## src/rtl/alarm_programmer.sv

```systemverilog
// Button-driven editor for the alarm matcher: edits an HH:MM BCD alarm, commits it
// with a one-cycle set_value strobe, and arms/disarms the alarm with turn_on/turn_off.
module alarm_programmer #(
    parameter int HOUR_MAX = 23,
    parameter int MIN_MAX  = 59,
    parameter int TIMEOUT  = 1000
) (
    input  logic        clk,
    input  logic        rst,
    input  logic        btn_mode,
    input  logic        btn_inc,
    input  logic        btn_alarm,
    input  logic [15:0] alarm_cur,
    input  logic        alarm_on,
    input  logic [15:0] time_in,
    output logic [15:0] value_out,
    output logic        set_value,
    output logic        turn_on,
    output logic        turn_off,
    output logic [1:0]  edit_sel
);

    typedef enum logic [1:0] {
        IDLE   = 2'd0,
        EDIT_H = 2'd1,
        EDIT_M = 2'd2,
        COMMIT = 2'd3
    } state_t;

    localparam int             TW           = (TIMEOUT > 2) ? $clog2(TIMEOUT) : 1;
    localparam logic [TW-1:0]  TIMER_LAST   = TW'(TIMEOUT - 2);
    localparam logic [7:0]     HOUR_MAX_BCD = 8'(((HOUR_MAX / 10) << 4) | (HOUR_MAX % 10));
    localparam logic [7:0]     MIN_MAX_BCD  = 8'(((MIN_MAX / 10) << 4) | (MIN_MAX % 10));

    state_t        state_q, state_d;
    logic [7:0]    edit_h_q, edit_h_d;
    logic [7:0]    edit_m_q, edit_m_d;
    logic [TW-1:0] timer_q, timer_d;
    logic          tog_on_q, tog_on_d;
    logic          tog_off_q, tog_off_d;
    logic          commit_act;

    // Two-digit BCD increment with wrap at the field's maximum value.
    function automatic logic [7:0] bcd_inc(input logic [7:0] v, input logic [7:0] max_bcd);
        logic [7:0] r;
        if (v == max_bcd) begin
            r = 8'h00;
        end else if (v[3:0] == 4'd9) begin
            r = {v[7:4] + 4'd1, 4'd0};
        end else begin
            r = {v[7:4], v[3:0] + 4'd1};
        end
        return r;
    endfunction

    always_ff @(posedge clk) begin
        if (!rst) begin
            state_q   <= IDLE;
            edit_h_q  <= 8'h00;
            edit_m_q  <= 8'h00;
            timer_q   <= '0;
            tog_on_q  <= 1'b0;
            tog_off_q <= 1'b0;
        end else begin
            state_q   <= state_d;
            edit_h_q  <= edit_h_d;
            edit_m_q  <= edit_m_d;
            timer_q   <= timer_d;
            tog_on_q  <= tog_on_d;
            tog_off_q <= tog_off_d;
        end
    end

    always_comb begin
        state_d   = state_q;
        edit_h_d  = edit_h_q;
        edit_m_d  = edit_m_q;
        timer_d   = timer_q;
        tog_on_d  = 1'b0;
        tog_off_d = 1'b0;
        case (state_q)
            IDLE: begin
                if (btn_mode) begin
                    edit_h_d = alarm_cur[15:8];
                    edit_m_d = alarm_cur[7:0];
                    timer_d  = '0;
                    state_d  = EDIT_H;
                end else if (btn_alarm) begin
                    tog_on_d  = ~alarm_on;
                    tog_off_d = alarm_on;
                end
            end
            EDIT_H: begin
                if (btn_mode) begin
                    timer_d = '0;
                    state_d = EDIT_M;
                end else if (btn_inc) begin
                    edit_h_d = bcd_inc(edit_h_q, HOUR_MAX_BCD);
                    timer_d  = '0;
                end else if (timer_q == TIMER_LAST) begin
                    // Idle too long: abandon the edit without committing.
                    timer_d = '0;
                    state_d = IDLE;
                end else begin
                    timer_d = timer_q + TW'(1);
                end
            end
            EDIT_M: begin
                if (btn_mode) begin
                    timer_d = '0;
                    state_d = COMMIT;
                end else if (btn_inc) begin
                    edit_m_d = bcd_inc(edit_m_q, MIN_MAX_BCD);
                    timer_d  = '0;
                end else if (timer_q == TIMER_LAST) begin
                    timer_d = '0;
                    state_d = IDLE;
                end else begin
                    timer_d = timer_q + TW'(1);
                end
            end
            COMMIT: begin
                state_d = IDLE;
            end
            default: begin
                state_d = IDLE;
            end
        endcase
    end

    // Strobes are masked while reset is held so a commit/toggle caught mid-reset never leaks.
    assign commit_act = (state_q == COMMIT) && rst;
    assign set_value  = commit_act;
    assign turn_on    = (tog_on_q && rst) || commit_act;
    assign turn_off   = tog_off_q && rst;
    assign value_out  = set_value ? {edit_h_q, edit_m_q} : time_in;

    always_comb begin
        case (state_q)
            EDIT_H:  edit_sel = 2'b01;
            EDIT_M:  edit_sel = 2'b10;
            default: edit_sel = 2'b00;
        endcase
    end

endmodule

```

## config.mk

```make
export PLATFORM = ihp-sg13g2
export DESIGN_NAME = alarm_programmer
export DESIGN_NICKNAME = d
export VERILOG_FILES = /design/src/rtl/alarm_programmer.sv
export SDC_FILE = /design/constraint.sdc
export NUM_CORES = 1
export LEC_CHECK = 0
export BUFFER_PORTS_ARGS = -buffer_cell sg13g2_buf_2
export CAP_MARGIN = 20
export CORE_MARGIN = 20
export CORE_UTILIZATION = 50
export DETAILED_ROUTE_END_ITERATION = 8
export PLACE_DENSITY = 0.73
export SYNTH_ARGS = -nofsm -noshare
export SYNTH_HDL_FRONTEND = slang
export SYNTH_SLANG_ARGS = --single-unit
export TNS_END_PERCENT = 50
```

## constraint.sdc

```tcl
create_clock -name clk -period 1.9 [get_ports clk]
set_input_delay 0.38 -clock clk [delete_from_list [all_inputs] [get_ports clk]]
set_output_delay 0.38 -clock clk [all_outputs]
set_load 0.05 [all_outputs]
```

**Word-level counts from Yosys, hierarchy flattened**

Index checks and enable logic that the tools add are counted.

- Bitwise gates (word level): 4
- Shift-type cells: 0
- $mul: 0
- Order comparisons: 0
- Multiplexer cells: 25
- Reduce and logical (&&, ||, !) cells: 15
- Add/subtract/negate cells: 5
- Equal/unequal tests: 15
- Divide/modulo/power cells: 0

Operators with widths:

| kind | number |
|---|---|
| $mux 8 | 10 |
| $mux 10 | 4 |
| $pmux 8 s2 | 2 |
| $pmux 10 s2 | 1 |
| $add 4x1->4 const B | 4 |
| $mux 16 | 1 |
| $add 10x1->10 const B | 1 |
| $eq 10x10->1 const B | 1 |
| $mux 2 | 5 |
| $ne 2x2->1 const B | 5 |
| $reduce_and 5->1 | 2 |
| $eq 4x4->1 const B | 2 |
| $eq 8x6->1 const B | 1 |
| $eq 8x7->1 const B | 1 |
| $pmux 2 s4 | 1 |
| $reduce_and 4->1 | 2 |
| $ne 3x3->1 const B | 2 |
| $reduce_bool 2->1 | 3 |
| $eq 2x2->1 const B | 2 |
| $not 1->1 | 4 |
| $pmux 2 s2 | 1 |
| $reduce_or 4->1 | 1 |
| $logic_and 1x1->1 | 3 |
| $eq 2x1->1 const B | 1 |
| other kinds (4) | 4 |

- Input port bits: 38
- Register bits after elaboration: 30
- Output and inout bits: 21
- Latch bits: 0
- RAM bits: 0
- Memories: 0
- Word-level logic and storage cells: 72
- ROM bits: 0

**Depth between registers and ports, before layout**

Gate-level depths: netlist of run 1.

- Word-level depth: 6
- Mapped depth: 8
- Depth with buffers taken out: 6

**Worst setup path after synthesis of run 1**

No wires, ideal clock.

- Kind: input port to output port
- Start point: in rst
- End point: out value_out[0]
- Buffers on the path: 2
- Path slack: 0.285 ns
- Stages: 4
- Data arrival time: 1.235 ns
- Required time: 1.520 ns
- Path through: buf_1 nand2_1 buf_1 o21ai_1

- Word-level cells in the longest chain between the ends: 2

RTL lines:

| what | RTL line | text |
|---|---|---|
| start, declared | 9 | `input logic rst,` |
| $logic_and 1x1->1 | 132 | `assign commit_act = (state_q == COMMIT) && rst;` |
| $mux 16 | 136 | `assign value_out = set_value ? {edit_h_q, edit_m_q} : time_in;` |
| end, declared | 16 | `output logic [15:0] value_out,` |

No other way between the ends.

**Final worst setup path of run 1**

- Start point: reg state_q[1]
- End point: out value_out[5]

- Word-level cells in the longest chain between the ends: 3

RTL lines:

| what | RTL line | text |
|---|---|---|
| start, declared | 35 | `state_t state_q, state_d;` |
| start signal, assigned | 65 | `state_q <= state_d;` |
| $eq 2x2->1 | 132 |  |
| $logic_and 1x1->1 | 132 |  |
| $mux 16 | 136 |  |

No other way between the ends.

==> results of run 1 <==
where the power goes:
part	switching, uW	total (uW)	internal (uW)
registers	23.1	916	893
clock network	153	329	176
logic	136	226	90.2
total	312	1470	1160
metrics by stage:
step	total power [uW]	hold slack, ns
2_1_floorplan	1079	0.2931
3_3_place_gp	1146	0.3134
3_5_place_dp	1151	0.3172
4_1_cts	1482	0.2680
5_1_grt	1535	0.2686
6_report	1471	0.2782
final cells by class:
cell class,count,area (sq um)
flip-flops and latches,30,1470
fillers,401,2573
inverters,12,67.13
repair buffers,74,642.3
multi-input cells,198,2034
clock inverters,2,10.89
tie cells,30,217.7
clock buffers,9,130.6
layout by cell type, fill, tap and decap left out:
cell type	synthesis	routed
a21o_1	6	6
a21oi_1	15	15
a21oi_2	2	2
a221oi_1	5	5
a22oi_1	6	6
and2_1	9	9
and3_1	1	1
and4_1	2	2
buf_1	7	16
buf_2	2	58
buf_4	5	9
dfrbpq_1	30	30
inv_1	11	13
inv_2	1	1
mux2_1	13	13
nand2_1	18	18
nand2b_1	10	10
nand3_1	11	11
nand3b_1	3	3
nand4_1	4	4
nor2_1	26	26
nor2b_1	10	10
nor3_1	5	5
nor3_2	2	2
nor4_1	4	4
nor4_2	1	1
o21ai_1	31	31
or2_1	2	2
or3_1	2	2
tiehi	1	30
xnor2_1	3	3
xor2_1	7	7
kinds of logic (layout without fill, tap and decap cells):
logic type	Yosys count	count (layout)
simple gates	110	110
compound gates	65	65
flops	30	30
buf+inv	26	97
mux	13	13
xor+xnor	10	10
other cells	1	30
synth_stat cells (all sizes together), types with 4 or more instances:
library cell  count
a21o              6
a21oi            17
a221oi            5
a22oi             6
and2              9
buf              14
dfrbpq           30
inv              12
mux2             13
nand2            18
nand2b           10
nand3            11
nand4             4
nor2             26
nor2b            10
nor3              7
nor4              5
o21ai            31
xor2              7
sequential cells by signal, indices dropped and copies added, names as in the netlist:
name / cells
edit_h_q: 8
edit_m_q: 8
tog_off_q: 1
timer_q: 10
state_q: 2
tog_on_q: 1
critical path, cell delays in order (launching register included):
cell and delay [ns]:
dfrbpq_1 0.19, and2_1 0.20, nand2_1 0.22, buf_1 0.19, mux2_1 0.16, buf_2 0.14
worst max-delay path by stage:
stage | start | endpoint | slack, ns | depth (start not counted)
floorplan | rst | value_out[0] | 0.28 | 4
global placement | rst | value_out[6] | 0.37 | 5
detailed placement | rst | value_out[15] | 0.36 | 5
CTS | state_q[1] | value_out[15] | 0.16 | 5
global route | state_q[1] | value_out[5] | 0.06 | 5
finish | state_q[1] | value_out[5] | 0.19 | 5
layer usage:
layer / vias up / track usage
Metal4: 0 / 0
Metal1: 1080 / -
Metal2: 845 / 0.1728
Metal5: - / 0
Metal3: 31 / 0.1006
==> results.json, run 1 <==
{
  "routedWlPerCell_microns": 21.06,
  "synthXorXnorAreaFrac": 0.03903,
  "grt_pass1_wl_microns": 11820,
  "r2r-start": "state_q[0]",
  "cp-end-kind": "output pin",
  "fin_ws_ns": 0.1931,
  "ys_warn_count": 1,
  "numPlacedInstances": 344,
  "first_pass_iters": 4,
  "io_buffers": 58,
  "ys.flop_type": "dfrbpq_1",
  "finalSetupTns_ns": 0,
  "start_util": 0.5206,
  "post_cts_resized": 0,
  "crit_type": "reg2out",
  "clkLatencyLatePin_ns": 0.22,
  "synth.top_cell.area_share": 0.3951,
  "leakagePower_uw": 0.1767,
  "die_h_microns": 126.3,
  "synth_comb_area_leader": "simple AND/OR/NAND/NOR gates",
  "hold_class": "in2reg",
  "cts_htree_levels": 3,
  "whs_path_depth": 2,
  "row_count": 22,
  "route.metal3.wl_microns": 3268,
  "muxShareOfSynthArea": 0.06342,
  "ys_types": 32,
  "n_tap_cell": 0,
  "cts_max_path_buffers": 2,
  "syn_avg_cell_area_sq_um": 14.59,
  "power_density_nw_per_um2": 321.7,
  "io_pins": 59,
  "hold_start": "alarm_on",
  "synthCells": 255,
  "synth-seq-area-share": 0.3951,
  "timing.final.crit_share": 0.8984,
  "status": "complete, no violations",
  "antenna_found_initial": 0,
  "gp_congestion": 0.5297,
  "clock.fmax_mhz": 585.9,
  "stdcell_area_sq_um": 4572,
  "synth_compound_area_frac": 0.1775,
  "dpl.hpwl_microns": 5951,
  "synth.cell_area_sq_um": 3720,
  "n_antenna_cell": 0,
  "finalNonFillerCells": 355,
  "routed.top_layer": "Metal4",
  "wl_metal2_microns": 4029,
  "grt_max_degree": 9,
  "area_growth_pct": 22.93,
  "yosys.area_share.simple": 0.2668,
  "placedInstanceArea_sq_um": 4431,
  "fanout_violations": 0,
  "grt_overflow_total": 0,
  "critPathRequiredTime_ns": 1.52,
  "final_util": 0.6399,
  "viasPerCell": 5.510,
  "crit_path_start_kind": "register",
  "tightest_slew_ns": 0.3385,
  "die_area_sq_um": 15940,
  "finalCriticalPeriod_ns": 1.707,
  "drt_iter0_drc": 91,
  "clockRootBuffer": "buf_4",
  "cts_sinks": 30,
  "cts_hold_buf": 0,
  "cts_made_buffers": 9,
  "rsz0062_at_grt": "false",
  "slew_viol_final": 0,
  "skew_ns": 0.003140,
  "cp_max_fo": 8,
  "grtUsageTotal": 0.06598,
  "min_to": "tog_on_q",
  "post-route-drc-count": 0,
  "first_global_vias": 1988,
  "peakVddDrop_mv": 2.083,
  "core_sq_um": 7145,
  "drive_gt1_frac": 0.2056,
  "ant_nets": 0,
  "reg2reg_depth": 6,
  "setup_viol": 0,
  "cts_tree": "done",
  "die_width_microns": 126.3,
  "cp_data_arrival_time_ns": 1.33,
  "maxCapViolCount": 0,
  "reg2reg_slack_ns": 0.50,
  "finalNetCount": 393,
  "totalWireLength_microns": 7477,
  "yosys.area.top_type": "dfrbpq_1",
  "cts_setup_buffers": 0,
  "synth-seq-cells": 30,
  "hold_violations": 0,
  "r2r_end": "edit_h_q[7]",
  "clk_pin_slew_ns": 0.04,
  "relSlewSlack": 0.8650,
  "metal4_length_microns": 180,
  "dp_slack_ns": 0.3574,
  "vias": 1956,
  "yosys-top-cells-area": "dfrbpq_1 (40%), o21ai_1 (7.6%), mux2_1 (6.3%), nor2_1 (5.1%), a21oi_1 (3.7%)"
}
Note: power is estimated with default switching activity, not from simulation.
==> inputs of run 2 (changes only) <==
--- a/config.mk
+++ b/config.mk
@@ -7,9 +7,11 @@
 export LEC_CHECK = 0
 export BUFFER_PORTS_ARGS = -buffer_cell sg13g2_buf_2
 export CAP_MARGIN = 20
+export CORE_ASPECT_RATIO = 0.9
 export CORE_MARGIN = 20
 export CORE_UTILIZATION = 50
 export DETAILED_ROUTE_END_ITERATION = 8
+export HOLD_SLACK_MARGIN = 0.15
 export PLACE_DENSITY = 0.73
 export SYNTH_ARGS = -nofsm -noshare
 export SYNTH_HDL_FRONTEND = slang
==> run 2 against run 1 <==
  * Sequential power about the same
  * Non-clock buffer count is 1 higher
  * Clock power is essentially flat
  * Critical endpoint is now value_out[0]
==> results.json, run 2 (same netlist as run 1, synthesis figures left out) <==
{
  "cts_htree_levels": 3,
  "top_register": "timer_q",
  "grtUsageTotal": 0.06771,
  "r2r-start": "state_q[0]",
  "cp_data_arrival_time_ns": 1.29,
  "n_antenna_cell": 0,
  "critical-path-max-stage-delay_ns": 0.18,
  "maxCapViolCount": 0,
  "ff_latch_area_sq_um": 1470,
  "min_to": "tog_on_q",
  "cts_hold_buf": 0,
  "n_tap_cell": 0,
  "largest_register_ffs": 10,
  "clk_pin_slew_ns": 0.04,
  "skew_ns": 0.004508,
  "first_pass_iters": 4,
  "switchingPower_uw": 311.4,
  "finalSetupTns_ns": 0,
  "area_growth_pct": 23.27,
  "pwr-share-comb": 0.154,
  "core_sq_um": 6858,
  "finalNetCount": 394,
  "cp_cell_sequence": "and2_1 -> nand2_2 -> buf_2 -> buf_1 -> o21ai_1 -> buf_2",
  "cts_setup_buffers": 0,
  "post_cts_resized": 0,
  "power_density_nw_per_um2": 320.8,
  "io_pins": 59,
  "grt_pass1_wl_microns": 12020,
  "clockRootBuffer": "buf_4",
  "critical_path.startpoint": "state_q[1]",
  "die_h_microns": 121.8,
  "crit_type": "reg2out",
  "mostFrequentLayoutCell": "buf_2",
  "die_width_microns": 130.9,
  "slew_viol_final": 0,
  "cts_max_path_buffers": 2,
  "holdWs_ns": 0.2907,
  "grt_max_degree": 9,
  "totalWireLength_microns": 7491,
  "final_cell_mix": "buf_2 (59), o21ai_1 (31), dfrbpq_1 (30), tiehi (30), nor2_1 (26)",
  "cp_max_fo": 8,
  "whs_path_depth": 2,
  "leakagePower_uw": 0.1615,
  "r2r_end": "edit_h_q[7]",
  "reg2reg_depth": 6,
  "crit_top_cell": "buf_2",
  "hold_start": "alarm_on",
  "top_regs": "timer_q x10, edit_h_q x8, edit_m_q x8",
  "dp_slack_ns": 0.2568,
  "hold_violations": 0,
  "viasPerCell": 5.562,
  "clock.fmax_mhz": 598.3,
  "switching_share": 0.2117,
  "critPathRequiredTime_ns": 1.52,
  "crit_path_start_kind": "register",
  "p_int_uw": 1159,
  "cts_tree": "done",
  "path_delay_family": "buffers and inverters",
  "cts_sinks": 30,
  "grt_overflow_total": 0,
  "rsz0062_at_grt": "false",
  "status": "complete, no violations",
  "drive_gt1_frac": 0.2107,
  "fin_ws_ns": 0.2287,
  "reg2reg_slack_ns": 0.49,
  "hold_class": "in2reg",
  "cp-end-kind": "output pin",
  "vias": 1980,
  "fanout_violations": 0,
  "p_total_uw": 1471,
  "antenna_found_initial": 0,
  "timing.final.crit_share": 0.8796,
  "post-route-drc-count": 0,
  "start_util": 0.5423,
  "critical_path_depth": 6,
  "clkLatencyLatePin_ns": 0.22,
  "p_seq_frac": 0.623,
  "multi_input_area_sq_um": 2038,
  "cts_made_buffers": 9,
  "critPathBufInv": 3,
  "peakVddDrop_mv": 2.270,
  "row_count": 20,
  "setup_viol": 0,
  "first_global_vias": 2009,
  "finalCriticalPeriod_ns": 1.671,
  "routedWlPerCell_microns": 21.04,
  "ant_nets": 0,
  "n_fill_cell": 373,
  "drt_iter0_drc": 108,
  "gp_congestion": 0.5410,
  "tightest_slew_ns": 0.3610,
  "dpl.hpwl_microns": 5958,
  "clock_power_share": 0.223,
  "slowest_stage": "dfrbpq_1",
  "die_area_sq_um": 15950,
  "io_buffers": 58,
  "relSlewSlack": 0.8560
}
==> run 2: cell types whose count changed in the layout (fill, tap and decap cells not counted), sizes merged <==
cell and delta:
buf +1
==> run 2: worst register-to-register path, stage delays in order, from the launching register on <==
cell and delay [ns]:
dfrbpq_1 0.18, buf_1 0.17, nand2b_1 0.25, a21o_1 0.16, o21ai_1 0.30, o21ai_1 0.13
a21oi_1 0.09
==> run 2: stage by stage <==
| stage | area (sq um) | util | std cells |
|---|---|---|---|
| global placement | 4440 | 0.6474 | 345 |
| global route | 4585 | 0.6685 | 356 |
| detailed placement | 4440 | 0.6474 | 345 |
| floorplan | 3930 | - | 284 |
| finish | 4585 | 0.6685 | 356 |
| CTS | 4581 | 0.6680 | 356 |
==> run 2: worst max path at each step <==
stage                   endpoint  slack [ns]
floorplan           value_out[0]        0.28
global placement    value_out[0]        0.31
detailed placement  value_out[0]        0.26
CTS                 value_out[0]        0.09
global route        value_out[0]        0.11
finish              value_out[0]        0.23
==> run 2: final cells by class <==
class	count	share of cell area
multi-input combinational	198	0.4444
clock buffer	9	0.02849
tie	30	0.04749
clock inverter	2	0.002374
sequential	30	0.3205
timing repair buffer	75	0.1421
inverter	12	0.01464
==> run 2: metal layers <==
metal | track usage | wire, microns
Metal2 | 0.1669 | 3885
Metal3 | 0.1121 | 3509
Metal4 | 0 | 97
Metal5 | 0 | 0
==> run 2: power groups by stage <==
stage	Clock (uW)	Combinational (uW)	Sequential [uW]
2_1_floorplan	0	161	918
3_3_place_gp	0	220	925
3_5_place_dp	0	224	925
4_1_cts	335	225	916
5_1_grt	362	248	919
6_report	329	226	916
==> inputs of run 3 (changes only) <==
--- a/config.mk
+++ b/config.mk
@@ -7,12 +7,14 @@
 export LEC_CHECK = 0
 export BUFFER_PORTS_ARGS = -buffer_cell sg13g2_buf_2
 export CAP_MARGIN = 20
+export CELL_PAD_IN_SITES_DETAIL_PLACEMENT = 1
+export CELL_PAD_IN_SITES_GLOBAL_PLACEMENT = 1
 export CORE_ASPECT_RATIO = 0.9
 export CORE_MARGIN = 20
-export CORE_UTILIZATION = 50
+export CORE_UTILIZATION = 45
 export DETAILED_ROUTE_END_ITERATION = 8
 export HOLD_SLACK_MARGIN = 0.15
-export PLACE_DENSITY = 0.73
+export PLACE_DENSITY = 0.84
 export SYNTH_ARGS = -nofsm -noshare
 export SYNTH_HDL_FRONTEND = slang
 export SYNTH_SLANG_ARGS = --single-unit
==> run 3 against run 2 <==
  * First-iteration DRC count shrank 44%
  * Worst setup slack worse by 0.10 ns
  * Die area increased by 7.5%
  * Via count decreased by 0.25%
  * Maximum frequency is 5.6% lower
  * Non-clock buffer count down 3
  * Largest cell class unchanged
  * Final area shrank 0.51%
  * Utilization is 9.4 points lower
  * Flip-flop and latch count is the same
  * Largest power group unchanged
  * Clock skew down 0.00056 ns
  * Sequential power barely moved
==> results.json, run 3 (same netlist as run 1, synthesis figures left out) <==
{
  "wl_metal2_microns": 4338,
  "fanout_violations": 0,
  "path_delay_family": "simple AND/OR/NAND/NOR gates",
  "cts_tree": "done",
  "slew_viol_final": 0,
  "antenna_found_initial": 0,
  "crit_type": "reg2out",
  "n_tap_cell": 0,
  "r2r_end": "edit_h_q[4]",
  "dpl.hpwl_microns": 6556,
  "n_fill_cell": 589,
  "critical-path-max-stage-delay_ns": 0.28,
  "cts_max_path_buffers": 2,
  "finalCriticalPeriod_ns": 1.771,
  "reg2reg_depth": 6,
  "placedInstanceArea_sq_um": 4420,
  "start_util": 0.4683,
  "io_pins": 59,
  "first_global_vias": 2067,
  "routedWlPerCell_microns": 22.92,
  "cts_htree_levels": 3,
  "status": "complete, no violations",
  "critical_path.startpoint": "state_q[1]",
  "largest_register_ffs": 10,
  "route.metal3.wl_microns": 3598,
  "core_sq_um": 7943,
  "row_count": 22,
  "vias": 1975,
  "clockRootBuffer": "buf_4",
  "cts_made_buffers": 9,
  "area_growth_pct": 22.63,
  "timing.final.crit_share": 0.9322,
  "peakVddDrop_mv": 1.509,
  "post-route-drc-count": 0,
  "first_pass_iters": 4,
  "clk_pin_slew_ns": 0.04,
  "cts_sinks": 30,
  "drt_iter0_drc": 60,
  "ant_nets": 0,
  "gp_congestion": 0.5094,
  "grt_max_degree": 9,
  "grt_pass1_wl_microns": 12840,
  "die_area_sq_um": 17150,
  "hold_class": "in2reg",
  "clock.fmax_mhz": 564.6,
  "top_regs": "timer_q x10, edit_h_q x8, edit_m_q x8",
  "leakagePower_uw": 0.1924,
  "rsz0062_at_grt": "false",
  "crit_top_cell": "buf_2",
  "cts_hold_buf": 0,
  "power_density_nw_per_um2": 323.5,
  "stdcell_area_sq_um": 4561,
  "metal4_length_microns": 151,
  "post_cts_resized": 0,
  "clkLatencyLatePin_ns": 0.22,
  "skew_ns": 0.003947,
  "top_register": "timer_q",
  "die_h_microns": 126.3,
  "tightest_slew_ns": 0.3816,
  "hold_violations": 0,
  "viasPerCell": 5.595,
  "r2r-start": "state_q[0]",
  "slowest_stage": "nand2_1",
  "totalWireLength_microns": 8089,
  "cp_cell_sequence": "and2_1 -> nand2_1 -> buf_2 -> mux2_1 -> buf_2",
  "cp_data_arrival_time_ns": 1.39,
  "crit_path_start_kind": "register",
  "grt_overflow_total": 0,
  "mostFrequentLayoutCell": "buf_2",
  "setup_viol": 0,
  "critPathRequiredTime_ns": 1.52,
  "critical_path_depth": 5,
  "reg2reg_slack_ns": 0.49,
  "n_antenna_cell": 0,
  "cp_max_fo": 8,
  "die_width_microns": 135.8,
  "final_cell_mix": "buf_2 (60), o21ai_1 (31), dfrbpq_1 (30), tiehi (30), nor2_1 (26)",
  "critPathBufInv": 2,
  "cts_setup_buffers": 0,
  "crit_end": "value_out[12]",
  "grtUsageTotal": 0.06713,
  "maxCapViolCount": 0,
  "finalSetupTns_ns": 0,
  "drive_gt1_frac": 0.2125,
  "relSlewSlack": 0.8478,
  "finalNetCount": 391,
  "io_buffers": 58,
  "cp-end-kind": "output pin"
}
run 3: through the flow:
step	instances	setup WS (ns)	utilization	power, uW	hold slack [ns]
after floorplan	284	0.2849	-	1079	0.2931
after global placement	342	0.3684	0.5564	1148	0.3179
after detailed placement	342	0.3272	0.5564	1152	0.3111
after CTS	353	0.1267	0.5742	1483	0.2717
after global routing	353	0.02749	0.5742	1539	0.2634
final	353	0.1288	0.5742	1475	0.2778
run 3: worst min path at each step:
stage | from | endpoint | cells after the start
floorplan | edit_m_q[4] | edit_m_q[4] | 2
global placement | edit_m_q[4] | edit_m_q[4] | 2
detailed placement | edit_m_q[4] | edit_m_q[4] | 2
CTS | alarm_on | tog_on_q | 2
global route | alarm_on | tog_on_q | 2
finish | alarm_on | tog_on_q | 2
run 3: cell type report:
type                    count  area, sq um  area share
inverters                  12        67.13     0.01472
repair buffers             72        631.4      0.1384
flip-flops and latches     30         1470      0.3222
multi-input cells         198         2034      0.4459
tie cells                  30        217.7     0.04773
clock inverters             2        10.89    0.002387
clock buffers               9        130.6     0.02864
run 3: routing by layer:
| layer | GRT usage | vias up | part of all wire |
|---|---|---|---|
| Metal5 | 0 | - | 0 |
| Metal4 | 0 | 0 | 0.019 |
| Metal3 | 0.1056 | 28 | 0.44 |
| Metal1 | - | 1078 | - |
| Metal2 | 0.1701 | 869 | 0.54 |
run 3: worst register-to-register path, stage delays in order, from the launching register on:
cell	delay (ns)
dfrbpq_1	0.18
buf_1	0.16
nand2b_1	0.23
a21o_1	0.16
o21ai_1	0.31
nor2b_1	0.18
nor3_1	0.05
run 3: report_power, final:
| part | internal, uW | total [uW] | switching [uW] |
|---|---|---|---|
| Combinational | 89.7 | 227 | 137 |
| Sequential | 893 | 917 | 24.2 |
| Clock | 176 | 332 | 156 |
| Total | 1160 | 1480 | 317 |
